### src/rtl/bcd_countup_timer_if.sv
// Control/status bundle for the BCD count-up timer.
// master drives load/start/stop/target and observes the count and flags; slave is the timer.
interface bcd_countup_timer_if;
  logic        loadn;
  logic        start;
  logic        stop;
  logic [15:0] TGT_in;
  logic [15:0] CNT;
  logic        running;
  logic        done;
  logic        tc;
  logic        tgt_err;

  modport master (
    output loadn, start, stop, TGT_in,
    input  CNT, running, done, tc, tgt_err
  );

  modport slave (
    input  loadn, start, stop, TGT_in,
    output CNT, running, done, tc, tgt_err
  );
endinterface

### src/rtl/bcd_countup_timer.sv
// Four-digit MM:SS BCD elapsed-time counter that counts up to a loaded target.
// A prescaler turns clk into one-second ticks; done/tc flag arrival at the target.
module bcd_countup_timer #(
  parameter int unsigned TICK_DIV = 100
) (
  input  logic                 clk,
  input  logic                 clrn,
  bcd_countup_timer_if.slave   bus_io
);

  localparam int unsigned PscW = $clog2(TICK_DIV);
  localparam logic [PscW-1:0] PscMax = PscW'(TICK_DIV - 1);
  localparam logic [PscW-1:0] PscOne = PscW'(1);

  typedef enum logic [1:0] {StIdle, StRun, StPause, StDone} state_e;

  state_e          state_q, state_d;
  logic [15:0]     cnt_q, cnt_d;
  logic [15:0]     tgt_q, tgt_d;
  logic [PscW-1:0] psc_q, psc_d;
  logic            tc_q, tc_d;
  logic            tgt_err_q, tgt_err_d;
  logic [15:0]     cnt_inc;

  // Digit order {min_tens, min_ones, sec_tens, sec_ones}; 99:59 wraps to 00:00.
  function automatic logic [15:0] bcd_inc(input logic [15:0] v);
    logic [3:0] d3, d2, d1, d0;
    {d3, d2, d1, d0} = v;
    if (d0 == 4'd9) begin
      d0 = 4'd0;
      if (d1 == 4'd5) begin
        d1 = 4'd0;
        if (d2 == 4'd9) begin
          d2 = 4'd0;
          d3 = (d3 == 4'd9) ? 4'd0 : d3 + 4'd1;
        end else begin
          d2 = d2 + 4'd1;
        end
      end else begin
        d1 = d1 + 4'd1;
      end
    end else begin
      d0 = d0 + 4'd1;
    end
    return {d3, d2, d1, d0};
  endfunction

  function automatic logic bcd_bad(input logic [15:0] v);
    return (v[15:12] > 4'd9) || (v[11:8] > 4'd9) || (v[7:4] > 4'd5) || (v[3:0] > 4'd9);
  endfunction

  assign cnt_inc = bcd_inc(cnt_q);

  always_comb begin
    state_d   = state_q;
    cnt_d     = cnt_q;
    tgt_d     = tgt_q;
    psc_d     = psc_q;
    tc_d      = 1'b0;
    tgt_err_d = tgt_err_q;

    if (!bus_io.loadn) begin
      tgt_d     = bus_io.TGT_in;
      tgt_err_d = bcd_bad(bus_io.TGT_in);
      cnt_d     = '0;
      psc_d     = '0;
      state_d   = StIdle;
    end else begin
      unique case (state_q)
        StIdle: begin
          if (bus_io.start && !tgt_err_q) begin
            // A zero target is already reached: finish without waiting for a tick.
            if (tgt_q == 16'h0000) begin
              state_d = StDone;
              tc_d    = 1'b1;
            end else begin
              state_d = StRun;
            end
          end
        end
        StRun: begin
          if (bus_io.stop) begin
            state_d = StPause;
          end else if (psc_q == PscMax) begin
            psc_d = '0;
            cnt_d = cnt_inc;
            if (cnt_inc == tgt_q) begin
              state_d = StDone;
              tc_d    = 1'b1;
            end
          end else begin
            psc_d = psc_q + PscOne;
          end
        end
        StPause: begin
          if (bus_io.start && !bus_io.stop && !tgt_err_q) state_d = StRun;
        end
        StDone: ;
        default: state_d = StIdle;
      endcase
    end
  end

  always_ff @(posedge clk or negedge clrn) begin
    if (!clrn) begin
      state_q   <= StIdle;
      cnt_q     <= '0;
      tgt_q     <= '0;
      psc_q     <= '0;
      tc_q      <= 1'b0;
      tgt_err_q <= 1'b0;
    end else begin
      state_q   <= state_d;
      cnt_q     <= cnt_d;
      tgt_q     <= tgt_d;
      psc_q     <= psc_d;
      tc_q      <= tc_d;
      tgt_err_q <= tgt_err_d;
    end
  end

  assign bus_io.CNT     = cnt_q;
  assign bus_io.running = (state_q == StRun);
  assign bus_io.done    = (state_q == StDone);
  assign bus_io.tc      = tc_q;
  assign bus_io.tgt_err = tgt_err_q;

endmodule
### src/flat_wrapper.sv
// flat-port wrapper written by rule: the top's interface ports become plain ports
module bcd_countup_timer_flat 
#(
  parameter int unsigned TICK_DIV = 100
)
  (clk, clrn, bus_io_loadn, bus_io_start, bus_io_stop, bus_io_TGT_in, bus_io_CNT, bus_io_running, bus_io_done, bus_io_tc, bus_io_tgt_err);
  bcd_countup_timer_if bus_io_i ();
  input  logic clk;
  input  logic clrn;
  input wire logic [$bits(bus_io_i.loadn)-1:0] bus_io_loadn;
  input wire logic [$bits(bus_io_i.start)-1:0] bus_io_start;
  input wire logic [$bits(bus_io_i.stop)-1:0] bus_io_stop;
  input wire logic [$bits(bus_io_i.TGT_in)-1:0] bus_io_TGT_in;
  output wire logic [$bits(bus_io_i.CNT)-1:0] bus_io_CNT;
  output wire logic [$bits(bus_io_i.running)-1:0] bus_io_running;
  output wire logic [$bits(bus_io_i.done)-1:0] bus_io_done;
  output wire logic [$bits(bus_io_i.tc)-1:0] bus_io_tc;
  output wire logic [$bits(bus_io_i.tgt_err)-1:0] bus_io_tgt_err;
  assign bus_io_i.loadn = bus_io_loadn;
  assign bus_io_i.start = bus_io_start;
  assign bus_io_i.stop = bus_io_stop;
  assign bus_io_i.TGT_in = bus_io_TGT_in;
  assign bus_io_CNT = bus_io_i.CNT;
  assign bus_io_running = bus_io_i.running;
  assign bus_io_done = bus_io_i.done;
  assign bus_io_tc = bus_io_i.tc;
  assign bus_io_tgt_err = bus_io_i.tgt_err;
  bcd_countup_timer #(.TICK_DIV(TICK_DIV)) u_core (.clk(clk), .clrn(clrn), .bus_io(bus_io_i));
endmodule
### config.mk
export PLATFORM = ihp-sg13g2
export DESIGN_NAME = bcd_countup_timer_flat
export DESIGN_NICKNAME = d
export VERILOG_FILES = /design/src/rtl/bcd_countup_timer_if.sv /design/src/rtl/bcd_countup_timer.sv /design/src/flat_wrapper.sv
export SDC_FILE = /design/constraint.sdc
export NUM_CORES = 1
export LEC_CHECK = 0
export BUFFER_PORTS_ARGS = -buffer_cell sg13g2_buf_4
export CAP_MARGIN = 20
export CORE_UTILIZATION = 35
export DETAILED_ROUTE_END_ITERATION = 10
export GPL_TIMING_DRIVEN = 0
export PLACE_DENSITY_LB_ADDON = 0.2
export SYNTH_ARGS = -nofsm -noshare
export SYNTH_HDL_FRONTEND = slang
export SYNTH_SLANG_ARGS = --single-unit
### constraint.sdc
create_clock -name clk -period 2.55 [get_ports clk]
set_input_delay 0.1275 -clock clk [delete_from_list [all_inputs] [get_ports clk]]
set_output_delay 0.1275 -clock clk [all_outputs]
set_load 0.05 [all_outputs]
After elaboration in Yosys (flattened, before gate mapping):

Index checks and enable logic that the tools add are counted.

* $add $sub $neg: 5
* $mul: 0
* div/mod/pow operators: 0
* order comparisons: 4
* equality and inequality tests: 17
* shift operators: 0
* mux-type cells: 33
* bitwise logic cells: 0
* reductions and logical operators: 13

Operators with widths (count)
* $mux 16: 4
* $mux 4: 10
* $mux 7: 4
* $add 4x1->4 const B: 4
* $eq 16x16->1: 1
* $logic_not 16->1: 1
* $mux 2: 7
* $eq 4x4->1 const B: 3
* $gt 4x4->1 const B: 3
* $ne 4x3->1 const B: 2
* $add 7x1->7 const B: 1
* $eq 7x7->1 const B: 1
* $mux 1: 6
* $ne 3x2->1 const B: 2
* $pmux 2 s3: 1
* $reduce_and 5->1: 1
* $eq 2x2->1 const B: 2
* $eq 4x3->1 const B: 1
* $gt 4x3->1 const B: 1
* $ne 2x1->1 const B: 2
* $ne 4x1->1 const B: 1
* $logic_and 1x1->1: 3
* $logic_or 1x1->1: 3
* $reduce_and 3->1: 1
* other kinds (6): 7

* register bits: 43
* bits in latches: 0
* RAM bits: 0
* bits in read-only memories: 0
* input bits: 21
* logic and storage cells: 78
* memories kept: 0

Longest topological paths before layout:

Gate-level depths: netlist of run 1.

* depth after elaboration: 11
* depth in mapped cells: 9
* mapped depth without buffers: 7

Worst setup path before layout of run 1:

No wires, ideal clock.

* path kind: flip-flop to flip-flop
* start point: register u_core.cnt_q[0] (netlist: u_core.bus_io.CNT[0])
* end point: register u_core.state_q[1]
* arrival: 1.493 ns
* setup slack: 0.922 ns
* stages on the path, launching flop included: 9
* path through: dfrbpq_1 -> buf_4 -> nand2b_2 -> nor4_2 -> nand2_1 -> a221oi_1 -> and4_1 -> a21oi_2 -> nor4_2

* word-level cells in the longest chain between the ends: 5

RTL lines
* start: declaration: RTL line bcd_countup_timer.sv:18 `logic [15:0] cnt_q, cnt_d;`
* start signal: assignment: RTL line bcd_countup_timer.sv:114 `cnt_q <= cnt_d;`
* $add 4x1->4 / $eq 4x4->1 (equally long branches): RTL line bcd_countup_timer.sv:43, bcd_countup_timer.sv:29
* $mux 4: RTL line bcd_countup_timer.sv:29 `if (d0 == 4'd9) begin`
* $eq 16x16->1 (*): RTL line bcd_countup_timer.sv:87 `if (cnt_inc == tgt_q) begin`
* $ne 4x3->1 (no source line) (*)
* $reduce_and 5->1 (no source line) (*)
* end signal: assignment: RTL line bcd_countup_timer.sv:106 `state_q <= StIdle;`
* end signal: assignment: RTL line bcd_countup_timer.sv:113 `state_q <= state_d;`
* end: declaration: RTL line bcd_countup_timer.sv:17 `state_e state_q, state_d;`

Mark *: on every way between the ends. The rest lies on a longest branch, timed or not.
A chain may end at the register's enable or synchronous reset.

Final worst setup path of run 1:

Same ends and word-level chain as after synthesis.

==> results.yml, run 1 <==
timing:
  skew_ns: 0.005466
  timing.final.crit_share_pct: 77.81
  hold_violations: 0
  setup_ws_ns: 0.5659
  final.min_clock_period_ns: 1.984
  slew_viol_final: 0
  fin_hold_ws_ns: 0.05253
  worst_slew_pin_slew_ns: 0.3519
  clock.fmax_mhz: 504.0
  finalSetupTns_ns: 0
  slew_headroom_pct: 85.97
  grt_setup_unrepaired: "no"
  setup_viol: 0
  drv_fanout: 0
floorplanning:
  well_tap_count: 0
  rows: 30
  fp.dieW_um: 152.3
  start_util_pct: 36.41
  die_h_um: 152.3
  dieArea_mm2: 0.02319
  fp.coreArea_mm2: 0.01323
  ios: 41
power:
  ir_worst_vdd_mv: 1.802
  leakagePower_nw: 493.0
  power_density_mw_per_mm2: 236.3
job:
  cap_violations: 0
clock_tree:
  clkSinkCount: 43
  post_cts_resized: 0
  cts_hold_buf: 0
  h-tree-depth: 3
  cts-root-buf: "buf_4"
  cts.clk_slew.worst_paths_ns: 0.04
  cts_buffer_depth: 2
  cts_setup_buffers: 0
  insertion_delay_ns: 0.23
  cts_tree: "built"
  cts_buffers: 9
setup_path:
  crit_path_max_fanout: 8
  crit_type: "register to register"
  worst_path_largest_cell_delay_ns: 0.23
  critPathArrivalTime_ns: 2.08
  cp-start-kind: "register"
  cp_num_buf_inv: 4
  path_cells: "buf_4 > buf_1 > nor2b_2 > and4_1 > buf_2 > buf_1 > nand3_1 > a221oi_1 > and4_1 > a21oi_2 > nor4_2"
  cp.required_ns: 2.64
  worst_path_max_delay_cell: "and4_1"
  crit_family: "simple AND/OR/NAND/NOR gates"
  crit_path_end_kind: "register"
synth:
  netlist_top_cells_count: "dfrbpq_1, o21ai_1, nor2_1"
  syn_avg_cell_area_um2: 16.43
  syn-cell-area_mm2: 0.004815
  synth-seq-area-share_pct: 43.75
  syn-num-nets: 314
  ys_seq_elements: 43
  synth_top_area_share_pct: 43.75
  ys_warn_count: 1
  yosys.area.top_type: "dfrbpq_1"
  synthTopCellsByArea: "dfrbpq_1, mux2_1, xor2_1"
  syn_inst: 293
  yosysUniqueCellTypes: 32
  yosysMostFrequentCell: "dfrbpq_1"
  synth_top_flop_cell: "dfrbpq_1"
placed_design:
  numPlacedInstances: 356
  routabilityCongestion: 0.5088
  io_buffers: 40
  hpwl_um: 7935
  pre_cts_ws_ns: 0.6052
  dpl_cell_area_mm2: 0.005563
global_route:
  grt.overflow.total: 0
  grt_antenna_before_repair: 0
  grtUsageTotal_pct: 6.044
  grt_pass1_wl_um: 15830
  grt_pass1_vias: 2410
  grt_start_max_net_pins: 9
finish:
  final_area_mm2: 0.005721
  fin_nets: 388
  layout-drive-gt1-share_pct: 17.30
  layoutNonFillerInstCount: 370
  antenna_cells: 0
  area_delta_synth_final_pct: 18.80
drt:
  dr_total_vias: 2316
  post_drt_wl_per_cell_um: 26.79
  first_iter_violations: 156
  via_per_inst: 6.259
  routed_wl_um: 9911
  ant_nets: 0
  firstDrtPassIters: 4
  drc_errors: 0
status:
  status: "finished, final reports clean"
hold_path:
  hold_class: "input port to register"
-- final cells by class --
type,count,area [um2]
plain buffers,13,141.5
clock buffers,9,130.6
clock inverters,5,27.22
fillers,840,7506
inverters,7,38.10
multi-input cells,230,2529
flip-flops and latches,43,2107
repair buffers,63,747.5
-- where the power goes --
group,internal (mW),switching [mW]
clock network,0.136,0.154
logic,0.0580,0.0475
registers,0.932,0.0233
-- sequential cells by signal (all words and copies together) (netlist names) --
name and count:
u_core.bus_io.tc 1, u_core.tgt_q 16, u_core.bus_io.CNT 16, u_core.state_q 2, u_core.bus_io.tgt_err 1, u_core.psc_q 7
-- metal layers --
| metal | wire, um | vias to the layer above | part of all wire, % | global-route usage (%) |
|---|---|---|---|---|
| Metal1 | - | 1223 | - | - |
| Metal2 | 5132 | 1054 | 52 | 14.79 |
| Metal5 | 0 | - | 0 | 0 |
| Metal4 | 156 | 0 | 1.6 | 0.01956 |
| Metal3 | 4621 | 39 | 47 | 9.932 |
-- cell usage in the layout, fill, tap and decap left out --
cell type	count
nand3b_1	5
inv_1	12
nor3_1	11
a21oi_2	1
buf_4	50
buf_1	29
nand4_1	9
or4_1	3
and2_1	10
nor4_1	6
nand2b_1	9
mux2_1	18
nor2b_2	1
nand2b_2	3
a21oi_1	11
or2_1	4
dfrbpq_1	43
nor2b_1	11
xor2_1	17
a22oi_1	8
buf_8	2
a221oi_1	1
o21ai_1	25
nor2_1	21
and4_1	6
nand2_1	20
nand3_1	8
buf_2	4
and4_2	1
xnor2_1	11
nor4_2	2
a21o_1	8
-- logic make-up after synthesis --
| kind of cell | share of synthesized area (%) |
|---|---|
| AO/OA/AOI/OAI | 11.30 |
| XOR/XNOR | 8.441 |
| multiplexers | 6.783 |
| AND/OR/NAND/NOR | 26.00 |
| flip-flops | 43.75 |
| buffers and inverters | 3.730 |
-- through the flow --
step	util, %	power [mW]
CTS	43.25	1.358
floorplan	-	1.019
global placement	40.80	1.066
detailed placement	42.06	1.073
global route	43.25	1.399
finish	43.25	1.352
-- path summary, 6_finish.rpt --
check                                     start                    to  slack (ns)  cells past startpoint
max                        u_core.bus_io.CNT[0]     u_core.state_q[1]        0.57                     11
min                                 bus_io_stop     u_core.state_q[0]        0.05                      2
max reg2reg                u_core.bus_io.CNT[0]     u_core.state_q[1]        0.57                     11
min reg2reg                     u_core.psc_q[0]       u_core.psc_q[0]        0.34                      2
max in group asynchronous                  clrn      u_core.tgt_q[13]        1.90                      3
min in group asynchronous                  clrn  u_core.bus_io.CNT[8]        0.08                      1
Note: power is estimated with default switching activity, not from simulation.
==> run 2: changes to the inputs <==
==> constraint.sdc (replaced) <==
create_clock -name clk -period 1.61 [get_ports clk]
set_input_delay 0.0805 -clock clk [delete_from_list [all_inputs] [get_ports clk]]
set_output_delay 0.0805 -clock clk [all_outputs]
set_load 0.05 [all_outputs]
==> run 2 against run 1 <==
Worst setup slack lost 0.47 ns. Critical path type unchanged. Global-route usage grew 0.11 points. Register-to-register slack lost 0.47 ns. Maximum frequency grew 31%. Die area is the same. Critical path depth shrank 1. Clock-buffer cell count is the same. Sequential share of layout area shrank 2.1 points. Utilization grew 2.9 points. Final area grew 6.8%. Critical endpoint unchanged. Clock power grew 62%. Via count grew 3.0%.
==> results.yml, run 2 (synthesis gave the netlist of run 1 again) <==
timing:
  slew_viol_final: 0
  drv_fanout: 0
  setup_ws_ns: 0.09250
  grt_setup_unrepaired: "yes"
  hold_violations: 0
  clock.fmax_mhz: 659.0
  final.min_clock_period_ns: 1.517
  fin_hold_ws_ns: 0.03643
  setup_viol: 0
  worst_slew_pin_slew_ns: 0.2358
  finalSetupTns_ns: 0
  slew_headroom_pct: 90.60
  skew_ns: 0.008335
  timing.final.crit_share_pct: 94.25
placed_design:
  pre_cts_ws_ns: -0.3230
  hpwl_um: 7723
  io_buffers: 40
  routabilityCongestion: 0.5145
floorplanning:
  dieArea_mm2: 0.02319
  rows: 30
  well_tap_count: 0
  fp.dieW_um: 152.3
  fp.coreArea_mm2: 0.01323
  ios: 41
  die_h_um: 152.3
  start_util_pct: 36.41
finish:
  final_common_cell: "buf_4"
  fin_nets: 415
  antenna_cells: 0
  layout-drive-gt1-share_pct: 21.91
  num-fill-cells: 814
  final_cell_mix: "buf_4, buf_1, dfrbpq_1"
  area_delta_synth_final_pct: 26.83
power:
  ir_worst_vdd_mv: 4.137
  leakagePower_nw: 476.0
  power_density_mw_per_mm2: 352.6
  finalPower_mw: 2.153
global_route:
  grtUsagemetal3_pct: 10.12
  grtUsageTotal_pct: 6.150
  use_metal2_pct: 14.96
  grt_start_max_net_pins: 9
  gr-max-usage-layer: "Metal2"
  grt_use_metal4_pct: 0.07825
  grt_pass1_vias: 2461
  grt_pass1_wl_um: 16180
  grt_antenna_before_repair: 0
  grt.overflow.total: 0
clock_tree:
  clkSinkCount: 43
  cts.clk_slew.worst_paths_ns: 0.05
  h-tree-depth: 3
  insertion_delay_ns: 0.23
  cts_buffers: 9
  cts_tree: "built"
  cts_buffer_depth: 2
  cts-root-buf: "buf_4"
drt:
  drc_errors: 0
  firstDrtPassIters: 4
  first_iter_violations: 198
  via_per_inst: 6.008
  routed_wl_um: 10280
  dr_total_vias: 2385
  post_drt_wl_per_cell_um: 25.89
  ant_nets: 0
setup_path:
  crit_path_end_kind: "register"
  crit_path_max_fanout: 5
  path_cells: "buf_8 > nor2b_2 > and4_1 > buf_8 > buf_1 > nand3_1 > a22oi_1 > and4_2 > a21oi_2 > nor4_2"
  crit_type: "register to register"
  worst_path_max_delay_cell: "and4_2"
  worst_path_largest_cell_delay_ns: 0.22
  critPathArrivalTime_ns: 1.62
  cpMostUsedCell: "buf_8"
  cp.required_ns: 1.71
  cp-start-kind: "register"
status:
  status: "finished, final reports clean"
hold_path:
  hold_class: "input port to register"
job:
  cap_violations: 0
-- run 2: cell types whose count changed in the layout (fill, tap and decap cells not counted) --
cell,change
buf_1,+19
nand2_2,+1
nor2b_1,-5
buf_8,+6
nand2_1,-1
dfrbpq_1,-9
nor2b_2,+5
dlygate4sd3_1,+1
nor3_1,-1
buf_16,+1
nor3_2,+1
dfrbpq_2,+9
-- run 2: timing repair --
action / 4_1_cts / 5_1_grt
hold buffers: 1 / 0
resized for setup: 20 / 21
pin swaps: 8 / 10
endpoints found under the setup margin: 5 / 11
hold endpoints to repair: 1 / 0
setup buffers: 12 / 19
gates cloned: 0 / 0
-- run 2: final timing paths --
| path | start | end | slack, ns | cells past startpoint |
|---|---|---|---|---|
| min in group asynchronous | clrn | u_core.psc_q[5] | 0.20 | 2 |
| hold / removal | bus_io_TGT_in[2] | u_core.tgt_q[2] | 0.04 | 2 |
| hold reg to reg | u_core.bus_io.CNT[5] | u_core.bus_io.CNT[5] | 0.32 | 2 |
| max in group asynchronous | clrn | u_core.tgt_q[0] | 0.84 | 4 |
| setup / recovery | u_core.bus_io.CNT[0] | u_core.state_q[1] | 0.09 | 10 |
| setup reg to reg | u_core.bus_io.CNT[0] | u_core.state_q[1] | 0.09 | 10 |
-- run 2: layer usage --
layer | share of wire (%) | routed length [um] | up-vias
Metal5 | 0 | 0 | -
Metal4 | 3.0 | 307 | 0
Metal3 | 46 | 4733 | 54
Metal2 | 51 | 5237 | 1054
Metal1 | - | - | 1277
-- run 2: report_power, final --
part	internal [mW]	total, mW	switching, mW
registers	1.48	1.52	0.0381
clock network	0.215	0.469	0.253
logic	0.0944	0.169	0.0749
-- run 2: stage by stage --
| step | cell area [um2] | cells | utilization [%] |
|---|---|---|---|
| after floorplan | 4821 | 293 | - |
| after global placement | 5401 | 333 | 40.84 |
| after detailed placement | 5568 | 356 | 42.10 |
| after CTS | 5906 | 382 | 44.65 |
| after global routing | 6107 | 397 | 46.17 |
| final | 6107 | 397 | 46.17 |
-- run 2: layout make-up --
class                      count  area [um2]  area share, %
multi-input combinational    230        2558          41.89
clock inverter                 5       27.22         0.4456
buffer                         8       90.72          1.485
clock buffer                   9       130.6          2.139
inverter                       7       38.10         0.6239
timing repair buffer          95        1139          18.66
sequential                    43        2123          34.76
-- run 2: worst max-delay path: cells and delay by family, from the launching register on --
family / cells / cell delay (ns)
DFF: 1 / 0.21
buffers and inverters: 3 / 0.28
AOI/OAI and AO/OA: 2 / 0.17
and+or+nand+nor: 5 / 0.74
==> run 3: changes to the inputs <==
==> constraint.sdc (replaced) <==
create_clock -name clk -period 1.2 [get_ports clk]
set_input_delay 0.06 -clock clk [delete_from_list [all_inputs] [get_ports clk]]
set_output_delay 0.06 -clock clk [all_outputs]
set_load 0.05 [all_outputs]
==> run 3 against run 2 <==
Utilization grew 3.2 points. Largest power group unchanged. Combinational power grew 44%. Power grew 36%. Clock-buffer cell count grew 2. Maximum frequency grew 1.9%. Hold slack lost 0.014 ns. Routed wire length grew 4.7%. Register-to-register slack lost 0.38 ns. Die area is the same. Highest routed layer unchanged. Critical path depth is the same. The run now ends with setup timing unresolved.
==> results.yml, run 3 (synthesis gave the netlist of run 1 again) <==
floorplanning:
  fp.coreArea_mm2: 0.01323
  fp.dieW_um: 152.3
  start_util_pct: 36.41
  rows: 30
  ios: 41
  well_tap_count: 0
  die_h_um: 152.3
  dieArea_mm2: 0.02319
placed_design:
  numPlacedInstances: 356
  io_buffers: 40
  pre_cts_ws_ns: -0.7355
  hpwl_um: 7789
  routabilityCongestion: 0.5132
setup_path:
  worst_path_largest_cell_delay_ns: 0.21
  path_cells: "buf_16 > nand2b_2 > nor4_2 > buf_2 > buf_1 > and4_1 > a221oi_1 > and4_1 > and2_1 > a21o_1"
  ff2ff_path_depth: 10
  reg2reg_slack_ns: -0.29
  cpMostUsedCell: "and4_1"
  cp-start-kind: "register"
  crit_type: "register to register"
  crit_path_max_fanout: 8
  crit_path_end_kind: "register"
  worst_path_max_delay_cell: "dfrbpq_2"
  cp.required_ns: 1.31
  critPathArrivalTime_ns: 1.60
hold_path:
  hold_class: "input port to register"
  hold_path_depth: 2
power:
  power_frac_comb_pct: 8.3
  p_int_mw: 2.428
  power.net_switching_mw: 0.4968
  leakagePower_nw: 456.5
  seq_power_share_pct: 69.4
  swShare_pct: 16.98
  ir_worst_vdd_mv: 4.706
  p_clk_share_pct: 22.3
  power_density_mw_per_mm2: 447.6
timing:
  slew_viol_final: 0
  setup_viol: 7
  skew_ns: 0.006965
  final.min_clock_period_ns: 1.489
  grt_setup_unrepaired: "yes"
  worst_slew_pin_slew_ns: 0.2600
  hold_violations: 0
  slew_headroom_pct: 89.63
  clock.fmax_mhz: 671.4
  drv_fanout: 0
  setup_ws_ns: -0.2894
  timing.final.crit_share_pct: 124.1
finish:
  final_cell_mix: "buf_1, buf_4, dfrbpq_1"
  num-fill-cells: 797
  final_common_cell: "buf_1"
  antenna_cells: 0
  multi_input_area_mm2: 0.002598
  register_area_mm2: 0.002136
  fin_nets: 449
  area_delta_synth_final_pct: 35.72
  layout-drive-gt1-share_pct: 27.02
  layoutNonFillerInstCount: 433
drt:
  post_drt_wl_per_cell_um: 24.86
  first_iter_violations: 183
  dr_total_vias: 2555
  via_per_inst: 5.901
  routed_wl_um: 10770
  firstDrtPassIters: 4
  ant_nets: 0
  drc_errors: 0
global_route:
  grtUsageTotal_pct: 6.324
  grt_start_max_net_pins: 9
  grt_pass1_vias: 2598
  grt.overflow.total: 0
  grt_pass1_wl_um: 16750
  grt_antenna_before_repair: 0
clock_tree:
  h-tree-depth: 3
  cts-root-buf: "buf_4"
  cts_buffers: 9
  cts_buffer_depth: 2
  clkSinkCount: 43
  cts_tree: "built"
  cts.clk_slew.worst_paths_ns: 0.05
  insertion_delay_ns: 0.23
job:
  cap_violations: 0
status:
  status: "complete, but fails checks"
  violations: "setup timing"
==> run 3: changes by cell type in the layout (fill, tap and decap cells not counted), moves of 2 or more <==
cell / previous run / this run
nor2_2: 0 / 3
nor2_1: 21 / 18
buf_2: 4 / 13
nand2_1: 19 / 16
and2_2: 0 / 2
buf_1: 48 / 69
and2_1: 10 / 8
dlygate4sd3_1: 1 / 4
dfrbpq_2: 9 / 16
nand2_2: 1 / 4
buf_8: 8 / 10
dfrbpq_1: 34 / 27
==> run 3: final timing paths <==
check	from	endpoint
setup reg to reg	u_core.bus_io.CNT[2]	u_core.bus_io.tc
max in group asynchronous	clrn	u_core.bus_io.CNT[9]
hold reg to reg	u_core.bus_io.CNT[5]	u_core.bus_io.CNT[5]
hold / removal	bus_io_TGT_in[2]	u_core.tgt_q[2]
setup / recovery	u_core.bus_io.CNT[2]	u_core.bus_io.tc
min in group asynchronous	clrn	u_core.bus_io.CNT[8]
==> run 3: critical path, delay by kind of cell (launching register included) <==
family / cells / cell delay, ns
AND/OR/NAND/NOR: 5 / 0.68
buffers and inverters: 3 / 0.34
AO/OA/AOI/OAI: 2 / 0.15
flip-flops: 1 / 0.21
==> run 3: cell type report <==
type                            count  share of cell area [%]
Multi-Input combinational cell    230                   39.76
Timing Repair Buffer              132                   23.54
Inverter                            7                  0.5830
Clock inverter                      5                  0.4164
Buffer                              5                  0.8051
Sequential cell                    43                   32.68
Clock buffer                       11                   2.221
==> run 3: power by group through the flow <==
stage | registers (mW) | logic [mW] | clock network, mW
2_1_floorplan | 2.04 | 0.128 | 0
5_1_grt | 2.04 | 0.268 | 0.725
3_3_place_gp | 2.06 | 0.214 | 0
4_1_cts | 2.03 | 0.235 | 0.667
6_report | 2.03 | 0.244 | 0.651
3_5_place_dp | 2.06 | 0.226 | 0
==> run 3: routing by layer <==
layer   up-vias  GRT usage [%]  routed length (um)
Metal1     1346              -                   -
Metal5        -              0                   0
Metal4        0              0                 291
Metal2     1163          15.85                5639
Metal3       46          10.12                4835
==> run 3: through the flow <==
step / area, um2 / setup TNS, ns / hold WS, ns / utilization [%] / power, mW
2_1_floorplan: 4877 / -1.302 / 0.1326 / - / 2.169
3_3_place_gp: 5458 / -8.745 / 0.2231 / 41.26 / 2.269
3_5_place_dp: 5625 / -7.715 / 0.2225 / 42.52 / 2.283
4_1_cts: 6281 / -1.023 / 0.006287 / 47.49 / 2.932
5_1_grt: 6535 / -1.978 / -0.001009 / 49.41 / 3.030
6_report: 6535 / -0.9467 / 0.02229 / 49.41 / 2.925
==> run 3: repair_timing <==
| item | CTS | global route |
|---|---|---|
| endpoints found under the hold margin | 1 | 3 |
| hold buffers | 1 | 3 |
| endpoints found under the setup margin | 19 | 20 |
| setup buffers | 45 | 26 |
| pin swaps | 25 | 26 |
| gates resized for setup | 46 | 24 |
